$ cat src/rtl/stream_pkg.sv
// Shared state encoding and width helpers for the batched-stream receiver.
package stream_pkg;

    typedef enum logic [1:0] {
        IDLE   = 2'd0,
        RECV   = 2'd1,
        REPORT = 2'd2,
        DONE   = 2'd3
    } state_e;

    // Beat counter must hold BATCH_SIZE-1 without wrapping.
    function automatic int cnt_width(input int batch_size);
        return $clog2(batch_size + 1);
    endfunction

    function automatic int sum_width(input int data_width, input int batch_size);
        return data_width + $clog2(batch_size) + 1;
    endfunction

endpackage

$ cat src/rtl/batch_stats.sv
// Running signed sum and peak-magnitude accumulator for one batch.
// sum_d_o/peak_d_o expose the post-update values so the caller can capture a finished batch.
module batch_stats
    import stream_pkg::*;
#(
    parameter int DATA_WIDTH = 14,
    parameter int BATCH_SIZE = 2048
) (
    input  logic                                             clk_i,
    input  logic                                             rst_ni,
    input  logic                                             clear_i,
    input  logic                                             load_i,
    input  logic                                             acc_i,
    input  logic signed [DATA_WIDTH-1:0]                     data_i,
    output logic signed [sum_width(DATA_WIDTH, BATCH_SIZE)-1:0] sum_d_o,
    output logic        [DATA_WIDTH-1:0]                     peak_d_o
);

    localparam int SW = sum_width(DATA_WIDTH, BATCH_SIZE);

    logic signed [SW-1:0]         sum_q;
    logic        [DATA_WIDTH-1:0] peak_q;
    logic signed [SW-1:0]         data_sx;
    logic signed [DATA_WIDTH:0]   data_ext;
    logic        [DATA_WIDTH-1:0] abs_val;

    assign data_sx  = SW'(data_i);
    assign data_ext = {data_i[DATA_WIDTH-1], data_i};
    // Negating one bit wider makes the most negative sample map onto 2^(DATA_WIDTH-1).
    assign abs_val  = data_i[DATA_WIDTH-1] ? DATA_WIDTH'(-data_ext) : $unsigned(data_i);

    always_comb begin
        sum_d_o  = sum_q;
        peak_d_o = peak_q;
        if (clear_i) begin
            sum_d_o  = '0;
            peak_d_o = '0;
        end else if (load_i) begin
            sum_d_o  = data_sx;
            peak_d_o = abs_val;
        end else if (acc_i) begin
            sum_d_o  = sum_q + data_sx;
            peak_d_o = (abs_val > peak_q) ? abs_val : peak_q;
        end
    end

    always_ff @(posedge clk_i or negedge rst_ni) begin
        if (!rst_ni) begin
            sum_q  <= '0;
            peak_q <= '0;
        end else begin
            sum_q  <= sum_d_o;
            peak_q <= peak_d_o;
        end
    end

endmodule

$ cat src/rtl/batch_receiver.sv
// Avalon-ST sink that checks BATCH_SIZE framing, reports per-batch sum/peak,
// and stops accepting data after RUNS good batches until restarted.
module batch_receiver
    import stream_pkg::*;
#(
    parameter int DATA_WIDTH = 14,
    parameter int BATCH_SIZE = 2048,
    parameter int RUNS       = 3
) (
    input  logic                                          sink_clk,
    input  logic                                          reset_n,
    input  logic                                          sink_valid,
    input  logic                                          sink_sop,
    input  logic                                          sink_eop,
    input  logic signed [DATA_WIDTH-1:0]                  sink_data,
    output logic                                          sink_ready,
    input  logic                                          restart,
    output logic                                          batch_done,
    output logic signed [DATA_WIDTH+$clog2(BATCH_SIZE):0] batch_sum,
    output logic        [DATA_WIDTH-1:0]                  batch_peak,
    output logic        [$clog2(RUNS+1)-1:0]              batch_index,
    output logic                                          frame_error,
    output logic                                          run_done
);

    localparam int CW = cnt_width(BATCH_SIZE);
    localparam int SW = sum_width(DATA_WIDTH, BATCH_SIZE);
    localparam int IW = $clog2(RUNS + 1);
    localparam logic [CW-1:0] LAST_CNT = CW'(BATCH_SIZE - 1);
    localparam logic [IW-1:0] RUNS_IDX = IW'(RUNS);

    state_e                  state_q, state_d;
    logic [CW-1:0]           cnt_q, cnt_d;
    logic [IW-1:0]           idx_q, idx_d;
    logic                    err_q, err_d;
    logic signed [SW-1:0]    sum_out_q, sum_out_d;
    logic [DATA_WIDTH-1:0]   peak_out_q, peak_out_d;

    logic                    beat;
    logic                    st_clear, st_load, st_acc;
    logic signed [SW-1:0]    st_sum;
    logic [DATA_WIDTH-1:0]   st_peak;

    assign sink_ready  = reset_n && ((state_q == IDLE) || (state_q == RECV));
    assign beat        = sink_valid && sink_ready;
    assign batch_done  = (state_q == REPORT);
    assign run_done    = (state_q == DONE);
    assign batch_sum   = sum_out_q;
    assign batch_peak  = peak_out_q;
    assign batch_index = idx_q;
    assign frame_error = err_q;

    batch_stats #(
        .DATA_WIDTH (DATA_WIDTH),
        .BATCH_SIZE (BATCH_SIZE)
    ) u_stats (
        .clk_i    (sink_clk),
        .rst_ni   (reset_n),
        .clear_i  (st_clear),
        .load_i   (st_load),
        .acc_i    (st_acc),
        .data_i   (sink_data),
        .sum_d_o  (st_sum),
        .peak_d_o (st_peak)
    );

    always_comb begin
        state_d    = state_q;
        cnt_d      = cnt_q;
        idx_d      = idx_q;
        err_d      = err_q;
        sum_out_d  = sum_out_q;
        peak_out_d = peak_out_q;
        st_clear   = 1'b0;
        st_load    = 1'b0;
        st_acc     = 1'b0;

        if (restart) begin
            // Restart wins over any beat presented in the same cycle.
            state_d    = IDLE;
            cnt_d      = '0;
            idx_d      = '0;
            err_d      = 1'b0;
            sum_out_d  = '0;
            peak_out_d = '0;
            st_clear   = 1'b1;
        end else begin
            unique case (state_q)
                IDLE: begin
                    if (beat) begin
                        if (sink_sop && !sink_eop) begin
                            st_load = 1'b1;
                            cnt_d   = CW'(1);
                            state_d = RECV;
                        end else if (sink_sop && sink_eop && (BATCH_SIZE == 1)) begin
                            st_load    = 1'b1;
                            sum_out_d  = st_sum;
                            peak_out_d = st_peak;
                            idx_d      = idx_q + IW'(1);
                            state_d    = REPORT;
                        end else begin
                            err_d = 1'b1;
                        end
                    end
                end
                RECV: begin
                    if (beat) begin
                        if (sink_sop && !sink_eop) begin
                            err_d   = 1'b1;
                            st_load = 1'b1;
                            cnt_d   = CW'(1);
                        end else if (sink_sop || (sink_eop && cnt_q != LAST_CNT)
                                     || (!sink_eop && cnt_q == LAST_CNT)) begin
                            err_d    = 1'b1;
                            st_clear = 1'b1;
                            cnt_d    = '0;
                            state_d  = IDLE;
                        end else if (sink_eop) begin
                            st_acc     = 1'b1;
                            sum_out_d  = st_sum;
                            peak_out_d = st_peak;
                            idx_d      = idx_q + IW'(1);
                            cnt_d      = '0;
                            state_d    = REPORT;
                        end else begin
                            st_acc = 1'b1;
                            cnt_d  = cnt_q + CW'(1);
                        end
                    end
                end
                REPORT: begin
                    state_d = (idx_q == RUNS_IDX) ? DONE : IDLE;
                end
                DONE: begin
                    state_d = DONE;
                end
                default: begin
                    state_d = IDLE;
                end
            endcase
        end
    end

    always_ff @(posedge sink_clk or negedge reset_n) begin
        if (!reset_n) begin
            state_q    <= IDLE;
            cnt_q      <= '0;
            idx_q      <= '0;
            err_q      <= 1'b0;
            sum_out_q  <= '0;
            peak_out_q <= '0;
        end else begin
            state_q    <= state_d;
            cnt_q      <= cnt_d;
            idx_q      <= idx_d;
            err_q      <= err_d;
            sum_out_q  <= sum_out_d;
            peak_out_q <= peak_out_d;
        end
    end

endmodule

$ cat config.mk
export PLATFORM = ihp-sg13g2
export DESIGN_NAME = batch_receiver
export DESIGN_NICKNAME = d
export VERILOG_FILES = /design/src/rtl/stream_pkg.sv /design/src/rtl/batch_stats.sv /design/src/rtl/batch_receiver.sv
export SDC_FILE = /design/constraint.sdc
export NUM_CORES = 1
export LEC_CHECK = 0
export BUFFER_PORTS_ARGS = -buffer_cell sg13g2_buf_2
export CORE_UTILIZATION = 30
export CTS_CLUSTER_SIZE = 6
export DETAILED_ROUTE_END_ITERATION = 12
export PLACE_DENSITY_LB_ADDON = 0.05
export SLEW_MARGIN = 10
export SYNTH_ARGS = -nofsm -noshare
export SYNTH_HDL_FRONTEND = slang
export SYNTH_HIERARCHICAL = 1
export SYNTH_SLANG_ARGS = --single-unit
$ cat constraint.sdc
create_clock -name sink_clk -period 2.8 [get_ports sink_clk]
set_input_delay 0.28 -clock sink_clk [delete_from_list [all_inputs] [get_ports sink_clk]]
set_output_delay 0.28 -clock sink_clk [all_outputs]
set_load 0.05 [all_outputs]
---- Word-level counts from Yosys, hierarchy flattened ----
Index checks and enable logic that the tools add are counted.
storage, ports and cells
  bits in registers ....................... 97
  latch bits .............................. 0
  RAM bits ................................ 0
  bits in read-only memories .............. 0
  input port bits ......................... 20
  output and inout port bits .............. 46
  memories kept ........................... 0
cells by class
  add/subtract/negate cells ............... 4
  multiply operators ...................... 0
  div/mod/pow operators ................... 0
  order comparisons ....................... 1
  equality and inequality tests ........... 15
  shift-type cells ........................ 0
  muxes and demuxes ....................... 64
  bitwise gates (word level) .............. 0
  reduce and logical (&&, ||, !) cells .... 19
operators by type and width
  operator               count
  $mux 26                9
  $mux 14                11
  $mux 12                7
  $mux 2                 14
  $add 26x14->26         1
  $pmux 12 s2            1
  $mux 1                 20
  $reduce_and 5->1       3
  $gt 14x14->1           1
  $neg 14->14            1
  $add 12x1->12 const B  1
  $eq 12x11->1 const B   1
  $ne 12x11->1 const B   1
  $ne 3x3->1 const B     4
  $pmux 2 s4             1
  $eq 2x2->1 const B     3
  $reduce_bool 2->1      3
  $logic_and 1x1->1      5
  $ne 2x2->1 const B     2
  $ne 4x2->1 const B     1
  $ne 4x3->1 const B     1
  $reduce_and 4->1       1
  $logic_or 1x1->1       3
  $ne 3x2->1 const B     1
  7 further kinds        7

---- Longest topological paths before layout ----
Gate-level depths: netlist of the first run.
  depth after elaboration ................. 18
  gate-level depth with buffers ........... 16

---- Modules after synthesis ----
Netlist of the first run, hierarchy kept.
by module, submodules not included
  module          instances  cells each  area an instance (µm²)  sequential area each (µm²)
  batch_stats     1          664         8167.4                  1959.6
  batch_receiver  1          308         5434.1                  2792.4

---- Worst setup path before layout of the first run ----
No wires, ideal clock.
  path kind ............................... in2reg
  start ................................... input reset_n
  end ..................................... register peak_out_q[12], in the netlist batch_peak[12]
  data arrival time ....................... 2002 ps
  data required time ...................... 2668 ps
  slack ................................... 666 ps
  cell stages on the path ................. 13
  buffers on the path ..................... 3
  path through ............................ nor2b_1 -> and2_1 -> buf_2 -> and4_1 -> buf_2 -> a21oi_2 -> or3_2 -> nor3_2 -> or4_1 -> buf_4 -> mux2_1 -> nand2_2 -> a21oi_2
between the ends
  elaborated cells on any way between the ends .. 22
  those cells by class .................... mux: 18; reduce/logical: 4
RTL lines
  what                   RTL line               RTL
  from (decl)            batch_receiver.sv:11   input logic reset_n,
  $logic_and 1x1->1      batch_receiver.sv:44   assign sink_ready = reset_n && ((state_q == IDLE) || (state_q == RECV));
  $logic_and 1x1->1      batch_receiver.sv:45   assign beat = sink_valid && sink_ready;
  $mux 1                 batch_receiver.sv:107  if (beat) begin
  $mux 1                 --
  $mux 1                 batch_receiver.sv:78   if (restart) begin
  named net st_load      batch_receiver.sv:40   logic st_clear, st_load, st_acc;
  $mux 14                batch_stats.sv:38      end else if (load_i) begin
  $mux 14                batch_stats.sv:35      if (clear_i) begin
  named net st_peak[12]  batch_receiver.sv:42   logic [DATA_WIDTH-1:0] st_peak;
  $mux 14                batch_receiver.sv:118  end else if (sink_eop) begin
  $mux 14                batch_receiver.sv:112  end else if (sink_sop || (sink_eop && cnt_q != LAST_CNT)
  $mux 14                batch_receiver.sv:108  if (sink_sop && !sink_eop) begin
  $mux 14                batch_receiver.sv:107
  $mux 14                batch_receiver.sv:88   unique case (state_q)
  $mux 14                batch_receiver.sv:78
  to (signal assigned)   batch_receiver.sv:158  peak_out_q <= peak_out_d;
  to (decl)              batch_receiver.sv:37   logic [DATA_WIDTH-1:0] peak_out_q, peak_out_d;
The timed path passes the listed nets, and every way through them passes these cells. The select of a mux whose other input is x is not followed.
A chain may end at the register's enable or synchronous reset.

---- Final worst setup path of the first run ----
  start ................................... register cnt_q[8]
  end ..................................... register sum_out_q[3], in the netlist batch_sum[3]
between the ends
  cells in the longest elaborated chain, start to end .. 18
  elaborated cells on any way between the ends .. 27
  those cells by class .................... eq/ne: 3; mux: 19; reduce/logical: 5
RTL lines
  what                    RTL line               RTL
  from (decl)             batch_receiver.sv:33   logic [CW-1:0] cnt_q, cnt_d;
  from (signal assigned)  batch_receiver.sv:154  cnt_q <= cnt_d;
  $ne 12x11->1            batch_receiver.sv:112
  $logic_and 1x1->1       batch_receiver.sv:112
  $logic_or 1x1->1        batch_receiver.sv:112
  $logic_or 1x1->1 *      batch_receiver.sv:113  || (!sink_eop && cnt_q == LAST_CNT)) begin
  $mux 1 *                batch_receiver.sv:112
  $mux 1 *                batch_receiver.sv:108
  $mux 1 *                batch_receiver.sv:107
  $mux 1 *                batch_receiver.sv:88
  [1 not listed]          --
  named net st_acc        batch_receiver.sv:40
  [2 not listed]          --
  $mux 26 *               batch_stats.sv:35
  named net st_sum[3]     batch_receiver.sv:41   logic signed [SW-1:0] st_sum;
  $mux 26 *               batch_receiver.sv:118
  $mux 26 *               batch_receiver.sv:112
  $mux 26 *               batch_receiver.sv:108
  $mux 26 *               batch_receiver.sv:107
  $mux 26 *               batch_receiver.sv:88
  $mux 26 *               batch_receiver.sv:78
  to (signal assigned)    batch_receiver.sv:157  sum_out_q <= sum_out_d;
  to (decl)               batch_receiver.sv:36   logic signed [SW-1:0] sum_out_q, sum_out_d;
The timed path passes the listed nets; every way through them passes the cells marked *. The select of a mux whose other input is x is not followed.

==> results.md, run 1 <==
* Status: finished, violations left
* Failing checks: fanout limit
* Clock latency on the worst-skew pair at 310 ps
* Clock power frac at 0.378
* Skew final at 5.878 ps
* Critical path peak fanout at 5
* Power Internal at ~2.9 mW
* Seq cells post-synth at 97
* Clock Path Buffers at 2
* Post-route DRC at 0
* Combinational Power Share at 0.086
* Setup tns final at 0 ps
* H-tree Lvls at 4
* Top FF cell, synth: dfrbpq_1
* FP Rows at 55
* Unique cell type count in the Yosys netlist at 39
* CTS tree: built
* Commonest non-fill, non-tap cell in the layout: buf_1
* Max frequency at around 410 MHz
* Initial antenna violation count at 0
* Wire length on Metal4 at between 600 and 700 um
* Sw power at slightly below 0.7 mW
* Worst-Margin Slew at 359.8 ps
* Min cycle time layout at approximately 2400 ps
* Max-fanout violation count at 1
* Total die area at 61470 um^2
* Crit path DAT at ~2600 ps
* Setup violations, final at 0
* Setup WS pre-CTS at around 330 ps
* Gp weighted congestion at between 0.4 and 0.5
* Hold crit path type: input port to register
* Detailed Routing Iterations Pass 1 at 4
* Worst slew margin at 0.8565
* Commonest non-fill, non-tap cells in the layout: buf_1 (113), dfrbpq_1 (97), nand2_1 (94), a21oi_1 (92), nor2_1 (89)
* Starting Density at 0.3077
* NumNets Final at 1100
* Largest net degree at the start of global routing at 17
* WP data required at around 3000 ps
* Number of buffers created by CTS at 17
* Max cap viols at 0
* FILL cells at 2999
* Wirelength per Cell at roughly 30 um
* Fraction of layout instances using a drive strength above 1 at 0.1683
* Hold buffer count at CTS at 0
* IO Pins at 66
* First-pass GRT wire length at between 50 and 60 mm
* Register area share after synthesis at 0.3494
* Avg Cell Area, Syn at between 10 and 15 um^2
* Grt ovf at 0
* Worst hold start: restart
* Root Driver: buf_8
* Synthesized Nets at a little under 1000
* CP Launch Type: register
* Syn Inst Count at between 900 and 1000
* Number of tapcells at 0
* Dpl hpwl at 25.59 mm
* RSZ-0062 raised after global routing: false
* Setup bufs post-CTS at 0
* Port Buffers at 65
* Leak pwr at 1885 nW
* Crit path capture type: register
* Die width at between 200 and 250 um
* Iter 0 DRT Violations at about 360
* Post-CTS resize count at 0
* Via-to-Cell Ratio at roughly 6.5
* Layout area overhead at 8.924%
* Fin. Hold Viols at 0
* YS warnings at 4
* Worst ir drop on vdd at ~14000 uV
* CTS sink cnt at 97
* Slew Viols, Final at 0
* Post-layout util at 0.3352
* CTS clk-pin slew, worst paths at around 30 ps
* Antenna viol nets, final at 0
* CP Launch Point: cnt_q[8]
* Core footprint at 44210 um^2
* Sequential fraction of design power at 0.536
* Routed wire length at about 33 mm
* Max layer used: Metal5
* Cell Pwr Density at between 200 and 250 nW/um^2
* Vias in the first global route at ~7500
* Die Ht at between 200 and 250 um
* # diodes at 0
* DR vias at just over 7000
* CP Class: register to register
* Post-Syn Area at 13600 um^2
* RR Startpoint: cnt_q[8]
* Tcrit/Tclk final at 0.8650
* Gr usage total at 0.07186
* WL Metal2 at ~17 mm
* Net Sw Frac at 0.1931
* Metal3 WL post-DR at about 15 mm
* Setup ws final at 378.0 ps
-- power groups by stage --
stage               clock network [mW]  registers [mW]  logic [mW]
finish                            1.35            1.92       0.307
global route                      1.45            1.92       0.344
CTS                               1.39            1.92       0.310
detailed placement                   0            1.94       0.308
global placement                     0            1.94       0.313
floorplan                            0            1.93       0.227
-- final timing paths --
kind / endpoint / slack, ps / depth (start not counted)
min in group asynchronous: state_q[0] / 210 / 1
setup reg to reg: batch_sum[3] / 380 / 14
max in group asynchronous: batch_peak[12] / 1400 / 6
setup / recovery: batch_sum[3] / 380 / 14
hold / removal: state_q[1] / 150 / 2
hold reg to reg: cnt_q[11] / 280 / 1
-- sequential cells by signal, indices dropped and copies added, names as in the netlist --
name and cells:
cnt_q 12, state_q 2, batch_index 2, batch_sum 26, u_stats/peak_q 14, frame_error 1
u_stats/sum_q 26, batch_peak 14
-- per-stage QoR --
step,cells,instance area [um^2],hold slack [ps],power [mW]
floorplan,972,13600,253.8,2.157
global placement,1061,13990,270.6,2.252
detailed placement,1061,13990,268.8,2.247
CTS,1093,14820,134.9,3.622
global route,1093,14820,146.1,3.715
finish,1093,14820,154.3,3.582
-- kinds of logic (layout without fill, tap and decap cells) --
group,count (synthesis),count (layout),share of synthesized area
compound gates,261,261,0.2026
simple gates,437,437,0.2931
mux,32,32,0.04269
buf+inv,128,249,0.09418
xor+xnor,17,17,0.01814
flops,97,97,0.3494
-- cell usage after synthesis (all sizes together) (15+ instances only) --
cell type / n / area, um^2
mux2: 32 / 580.6
nor2: 89 / 645.9
dfrbpq: 97 / 4752
o21ai: 74 / 671.3
nand2b: 17 / 159.7
nand3: 39 / 353.8
nor2b: 34 / 308.4
and2: 15 / 136.1
nand4: 17 / 185.1
a21oi: 127 / 1343
a22oi: 29 / 314.6
a221oi: 16 / 232.2
a21o: 15 / 194.1
nand2: 135 / 1129
inv: 30 / 166.9
nor3: 39 / 382.8
buf: 98 / 1114
-- layer usage --
| layer | up-vias | global-route usage |
|---|---|---|
| Metal1 | 3678 | - |
| Metal4 | 2 | 0 |
| Metal5 | - | 0 |
| Metal3 | 94 | 0.1211 |
| Metal2 | 3318 | 0.1710 |
-- cell type report --
class	count	area, um^2	area share
Clock buffer	17	749.3	0.05058
Clock inverter	15	81.65	0.005511
Inverter	30	166.9	0.01127
Multi-Input combinational cell	747	7570	0.5109
Sequential cell	97	4752	0.3207
Timing Repair Buffer	187	1497	0.1010
-- worst max-delay path: stages, from the launching register on --
cell and delay (ps):
dfrbpq_1 220, nand3_1 200, nor4_1 340, nand3_1 140
a21oi_1 130, buf_1 180, buf_1 160, inv_1 70
buf_1 140, nor2_1 80, a22oi_1 70, mux2_1 140
a21oi_1 260, nand2_2 100, a21oi_2 80
(Power assumes the default switching activity.)
==> inputs of run 2 (changes only) <==
==> constraint.sdc (replaced) <==
create_clock -name sink_clk -period 2.8 [get_ports sink_clk]
set_input_delay 0.14 -clock sink_clk [delete_from_list [all_inputs] [get_ports sink_clk]]
set_output_delay 0.14 -clock sink_clk [all_outputs]
set_load 0.05 [all_outputs]
==> results.md, run 2 (synthesis results as in run 1) <==
* Sequential Area at 4752 um^2
* Max frequency at between 400 and 500 MHz
* Worst slew margin at 0.8303
* CP Launch Type: register
* Commonest non-fill, non-tap cells in the layout: buf_1 (111), dfrbpq_1 (97), nand2_1 (94), a21oi_1 (92), nor2_1 (89)
* Commonest non-fill, non-tap cell in the layout: buf_1
* Sequential fraction of design power at 0.536
* Setup bufs post-CTS at 0
* Wire length on Metal4 at 439 um
* Crit path DAT at 2640 ps
* Iter 0 DRT Violations at ~350
* Cells after DPL at 1058
* Hold crit path type: input port to register
* Combinational Power Share at 0.086
* Multi-input logic area at between 7000 and 8000 um^2
* Die width at between 200 and 250 um
* Gp weighted congestion at 0.4621
* Detailed Routing Iterations Pass 1 at 4
* Core footprint at between 40000 and 50000 um^2
* Clock power frac at 0.378
* Die Ht at 247.9 um
* Crit path capture type: register
* Hold path cells at 2
* Dpl hpwl at 25.60 mm
* Starting Density at 0.3077
* Hold EP: batch_sum[11]
* Failing checks: fanout limit
* Worst-Margin Slew at approximately 430 ps
* CP Class: register to register
* Post-route insts no fill at ~1100
* Max cap viols at 0
* Layout area overhead at 8.897%
* Fin. Hold Viols at 0
* FP Rows at between 50 and 60
* Power Internal at slightly below 3 mW
* Tcrit/Tclk final at 0.8781
* Worst reg2reg setup slack at roughly 340 ps
* # diodes at 0
* Skew final at roughly 6.1 ps
* H-tree Lvls at 4
* Via-to-Cell Ratio at roughly 6.5
* Reg2reg path depth at 12
* RSZ-0062 raised after global routing: false
* Metal3 WL post-DR at approximately 15 mm
* Grt ovf at 0
* Largest net degree at the start of global routing at 17
* Fraction of layout instances using a drive strength above 1 at 0.1679
* Wirelength per Cell at 30.12 um
* FILL cells at 3002
* Sw power at slightly below 0.7 mW
* Setup violations, final at 0
* Setup tns final at 0 ps
* Max-fanout violation count at 1
* Antenna viol nets, final at 0
* Clock latency on the worst-skew pair at around 310 ps
* Number of buffers created by CTS at 17
* Root Driver: buf_8
* Clock Path Buffers at 2
* Number of tapcells at 0
* WP data required at approximately 3000 ps
* Net Sw Frac at 0.1938
* Post-route DRC at 0
* Hold buffer count at CTS at 0
* CTS sink cnt at 97
* Initial antenna violation count at 0
* Routed wire length at 32.83 mm
* Cell Pwr Density at 242.1 nW/um^2
* Status: finished, violations left
* CTS clk-pin slew, worst paths at about 30 ps
* Leak pwr at between 1500 and 2000 nW
* Critical path peak fanout at 8
* Gr usage total at 0.07219
* Vias in the first global route at approximately 7400
* Worst ir drop on vdd at 2992 uV
* RR Startpoint: cnt_q[8]
* Slew Viols, Final at 0
* NumNets Final at ~1100
* DR vias at between 7000 and 8000
* IO Pins at 66
* Total die area at ~61000 um^2
* WL Metal2 at around 17 mm
* Reg-to-reg endpoint: batch_sum[25]
* Worst hold start: restart
* CTS tree: built
* First-pass GRT wire length at 51.54 mm
* Min cycle time layout at around 2500 ps
* Post-CTS resize count at 0
* Port Buffers at 65
run 2: area by class of cell:
class	instances	area share
clock inverter	15	0.005512
sequential	97	0.3208
multi-input combinational	747	0.5110
inverter	30	0.01127
timing repair buffer	184	0.1008
clock buffer	17	0.05059
run 2: routing by layer:
layer   share of wire  up-vias  global-route usage
Metal1              -     3668                   -
Metal2           0.52     3287              0.1703
Metal3           0.47       79              0.1224
Metal4          0.013        0           0.0005647
Metal5              0        -                   0
run 2: through the flow:
step	hold slack, ps	power [mW]	instance area [um^2]	util	worst slack, ps
6_report	53.26	3.586	14810	0.3351	341.4
5_1_grt	45.49	3.721	14810	0.3351	120.8
4_1_cts	40.76	3.629	14810	0.3351	339.6
3_5_place_dp	267.3	2.248	13980	0.3163	348.4
3_3_place_gp	272.0	2.253	13980	0.3163	334.1
2_1_floorplan	237.0	2.157	13600	-	750.7
run 2: how the worst max path moves through the flow:
stage	startpoint	cells after the start	to
2_1_floorplan	state_q[1]	13	batch_peak[12]
3_3_place_gp	sink_data[0]	13	batch_sum[23]
3_5_place_dp	sink_data[0]	13	batch_sum[23]
4_1_cts	cnt_q[8]	12	batch_sum[25]
5_1_grt	cnt_q[8]	12	batch_sum[25]
6_report	cnt_q[8]	12	batch_sum[25]
run 2: power groups by stage:
| stage | registers (mW) | clock network (mW) | logic (mW) |
|---|---|---|---|
| finish | 1.92 | 1.36 | 0.308 |
| global route | 1.92 | 1.45 | 0.344 |
| CTS | 1.92 | 1.40 | 0.311 |
| detailed placement | 1.94 | 0 | 0.309 |
| global placement | 1.94 | 0 | 0.313 |
| floorplan | 1.93 | 0 | 0.227 |
run 2: worst max-delay path: stages, from the launching register on:
cell and delay [ps]:
dfrbpq_1 210, nand3_1 180, nor4_1 340, nand3_1 140, a21oi_1 370, inv_1 260
buf_2 180, nor3_1 150, nand3_1 150, nand4_1 80, nand4_1 150, nand2_2 60
a21oi_2 60
==> inputs of run 3 (changes only) <==
SETUP_SLACK_MARGIN = 0.05   (was unset)
clock period = 2.4 ns   (was 2.8 ns; I/O delays follow)
==> results.md, run 3 (synthesis results as in run 1) <==
* IO Pins at between 60 and 70
* Setup violations, final at 0
* Number of tapcells at 0
* Worst slew margin at 0.8477
* Crit path DAT at approximately 2300 ps
* Max cap viols at 0
* Die Ht at between 200 and 250 um
* Layout area overhead at 10.55%
* Grt ovf at 0
* Failing checks: fanout limit
* Skew final at between 3 and 4 ps
* Fraction of layout instances using a drive strength above 1 at 0.1758
* Via-to-Cell Ratio at 6.419
* Cell Pwr Density at roughly 280 nW/um^2
* Critical path peak fanout at 8
* Setup tns final at 0 ps
* NumNets Final at 1122
* Starting Density at 0.3077
* Crit path capture type: register
* Worst hold margin at about 62 ps
* Multi-input logic area at 7575 um^2
* Setup WS pre-CTS at -12.63 ps
* FP Rows at between 50 and 60
* Largest net degree at the start of global routing at 17
* Clock latency on the worst-skew pair at 300 ps
* Post-route insts no fill at ~1100
* Detailed Routing Iterations Pass 1 at 4
* Tcrit/Tclk final at 0.8985
* Gp weighted congestion at 0.4638
* Antenna viol nets, final at 0
* Total die area at slightly above 60000 um^2
* CP Launch Point: cnt_q[8]
* Gr usage total at 0.07283
* H-tree Lvls at 4
* CTS sink cnt at 97
* Commonest non-fill, non-tap cell in the layout: buf_1
* Power consumption at between 4 and 5 mW
* Setup ws final at 243.6 ps
* Min cycle time layout at roughly 2200 ps
* DR vias at around 7000
* Vias in the first global route at ~7600
* Root Driver: buf_8
* Leak pwr at roughly 1900 nW
* Worst-Margin Slew at roughly 380 ps
* Worst ir drop on vdd at a little over 8000 uV
* Clock Path Buffers at 2
* Status: finished, violations left
* RSZ-0062 raised after global routing: false
* Max-fanout violation count at 1
* FILL cells at about 3000
* Wirelength per Cell at 29.99 um
* Commonest non-fill, non-tap cells in the layout: buf_1 (125), dfrbpq_1 (97), nand2_1 (94), a21oi_1 (91), nor2_1 (89)
* CP Class: register to register
* Fin. Hold Viols at 0
* Number of buffers created by CTS at 17
* Post-route DRC at 0
* Dpl hpwl at roughly 26 mm
* Hold crit path type: input port to async pin
* Max frequency at between 400 and 500 MHz
* CTS clk-pin slew, worst paths at approximately 30 ps
* Slew Viols, Final at 0
* First-pass GRT wire length at a little over 50 mm
* Sequential Area at ~4800 um^2
* Cells after DPL at about 1100
* WP data required at approximately 2600 ps
* Routed wire length at around 33 mm
* Hold buffer count at CTS at 0
* Initial antenna violation count at 0
* Die width at between 200 and 250 um
* CTS tree: built
* Core footprint at 44210 um^2
* # diodes at 0
* CP Launch Type: register
* RR Startpoint: cnt_q[8]
* Iter 0 DRT Violations at around 310
* Port Buffers at 65
-- run 3: cell count changes in the layout (fill, tap and decap cells not counted) --
cell | before | now
buf_4 | 2 | 5
buf_1 | 111 | 125
inv_2 | 2 | 3
inv_1 | 43 | 42
a21oi_1 | 92 | 91
a21oi_2 | 35 | 36
buf_2 | 70 | 78
-- run 3: metrics by stage --
step | utilization | instance area, um^2
after CTS | 0.3392 | 15000
after global routing | 0.3402 | 15040
after floorplan | - | 13600
after global placement | 0.3201 | 14150
after detailed placement | 0.3203 | 14160
final | 0.3402 | 15040
-- run 3: final timing paths --
| kind | to | slack (ps) | depth (start not counted) |
|---|---|---|---|
| min | cnt_q[1] | 60 | 1 |
| max | batch_peak[7] | 240 | 12 |
| max in group asynchronous | u_stats/peak_q[5] | 1100 | 6 |
| max reg2reg | batch_peak[7] | 240 | 12 |
| min in group sink_clk | u_stats/sum_q[12] | 150 | 3 |
| min reg2reg | frame_error | 280 | 2 |
-- run 3: routing by layer --
layer   wire length [um]  track usage  vias to the layer above  part of all wire
Metal3             15900       0.1249                       95              0.48
Metal2             17140       0.1705                     3338              0.51
Metal5                 3            0                        -          0.000090
Metal1                 -            -                     3722                 -
Metal4               391            0                        2             0.012
-- run 3: critical path, cell delays in order (launching register included) --
cell and delay (ps):
dfrbpq_1 210, nand3_1 170, nor4_1 270, or2_1 190
a21oi_2 90, buf_8 100, a21oi_2 100, or2_1 120
nor4_2 50, nor4_2 350, mux2_1 270, nand2_2 50
a21oi_2 60
-- run 3: report_power, final --
| group | internal (mW) | switching (mW) | total [mW] |
|---|---|---|---|
| Sequential | 2.22 | 0.0201 | 2.24 |
| Clock | 1.02 | 0.565 | 1.58 |
| Combinational | 0.138 | 0.231 | 0.369 |
-- run 3: cell type report --
type | count | area share
timing repair buffer | 209 | 0.1138
inverter | 30 | 0.01122
clock inverter | 15 | 0.005430
clock buffer | 17 | 0.04983
multi-input combinational | 747 | 0.5037
sequential | 97 | 0.3160
-- run 3: timing repair --
action / CTS / global route
gates resized for setup: 1 / 2
setup buffers: 0 / 3
setup endpoints to repair: 22 / 29
pin swaps: 0 / 2
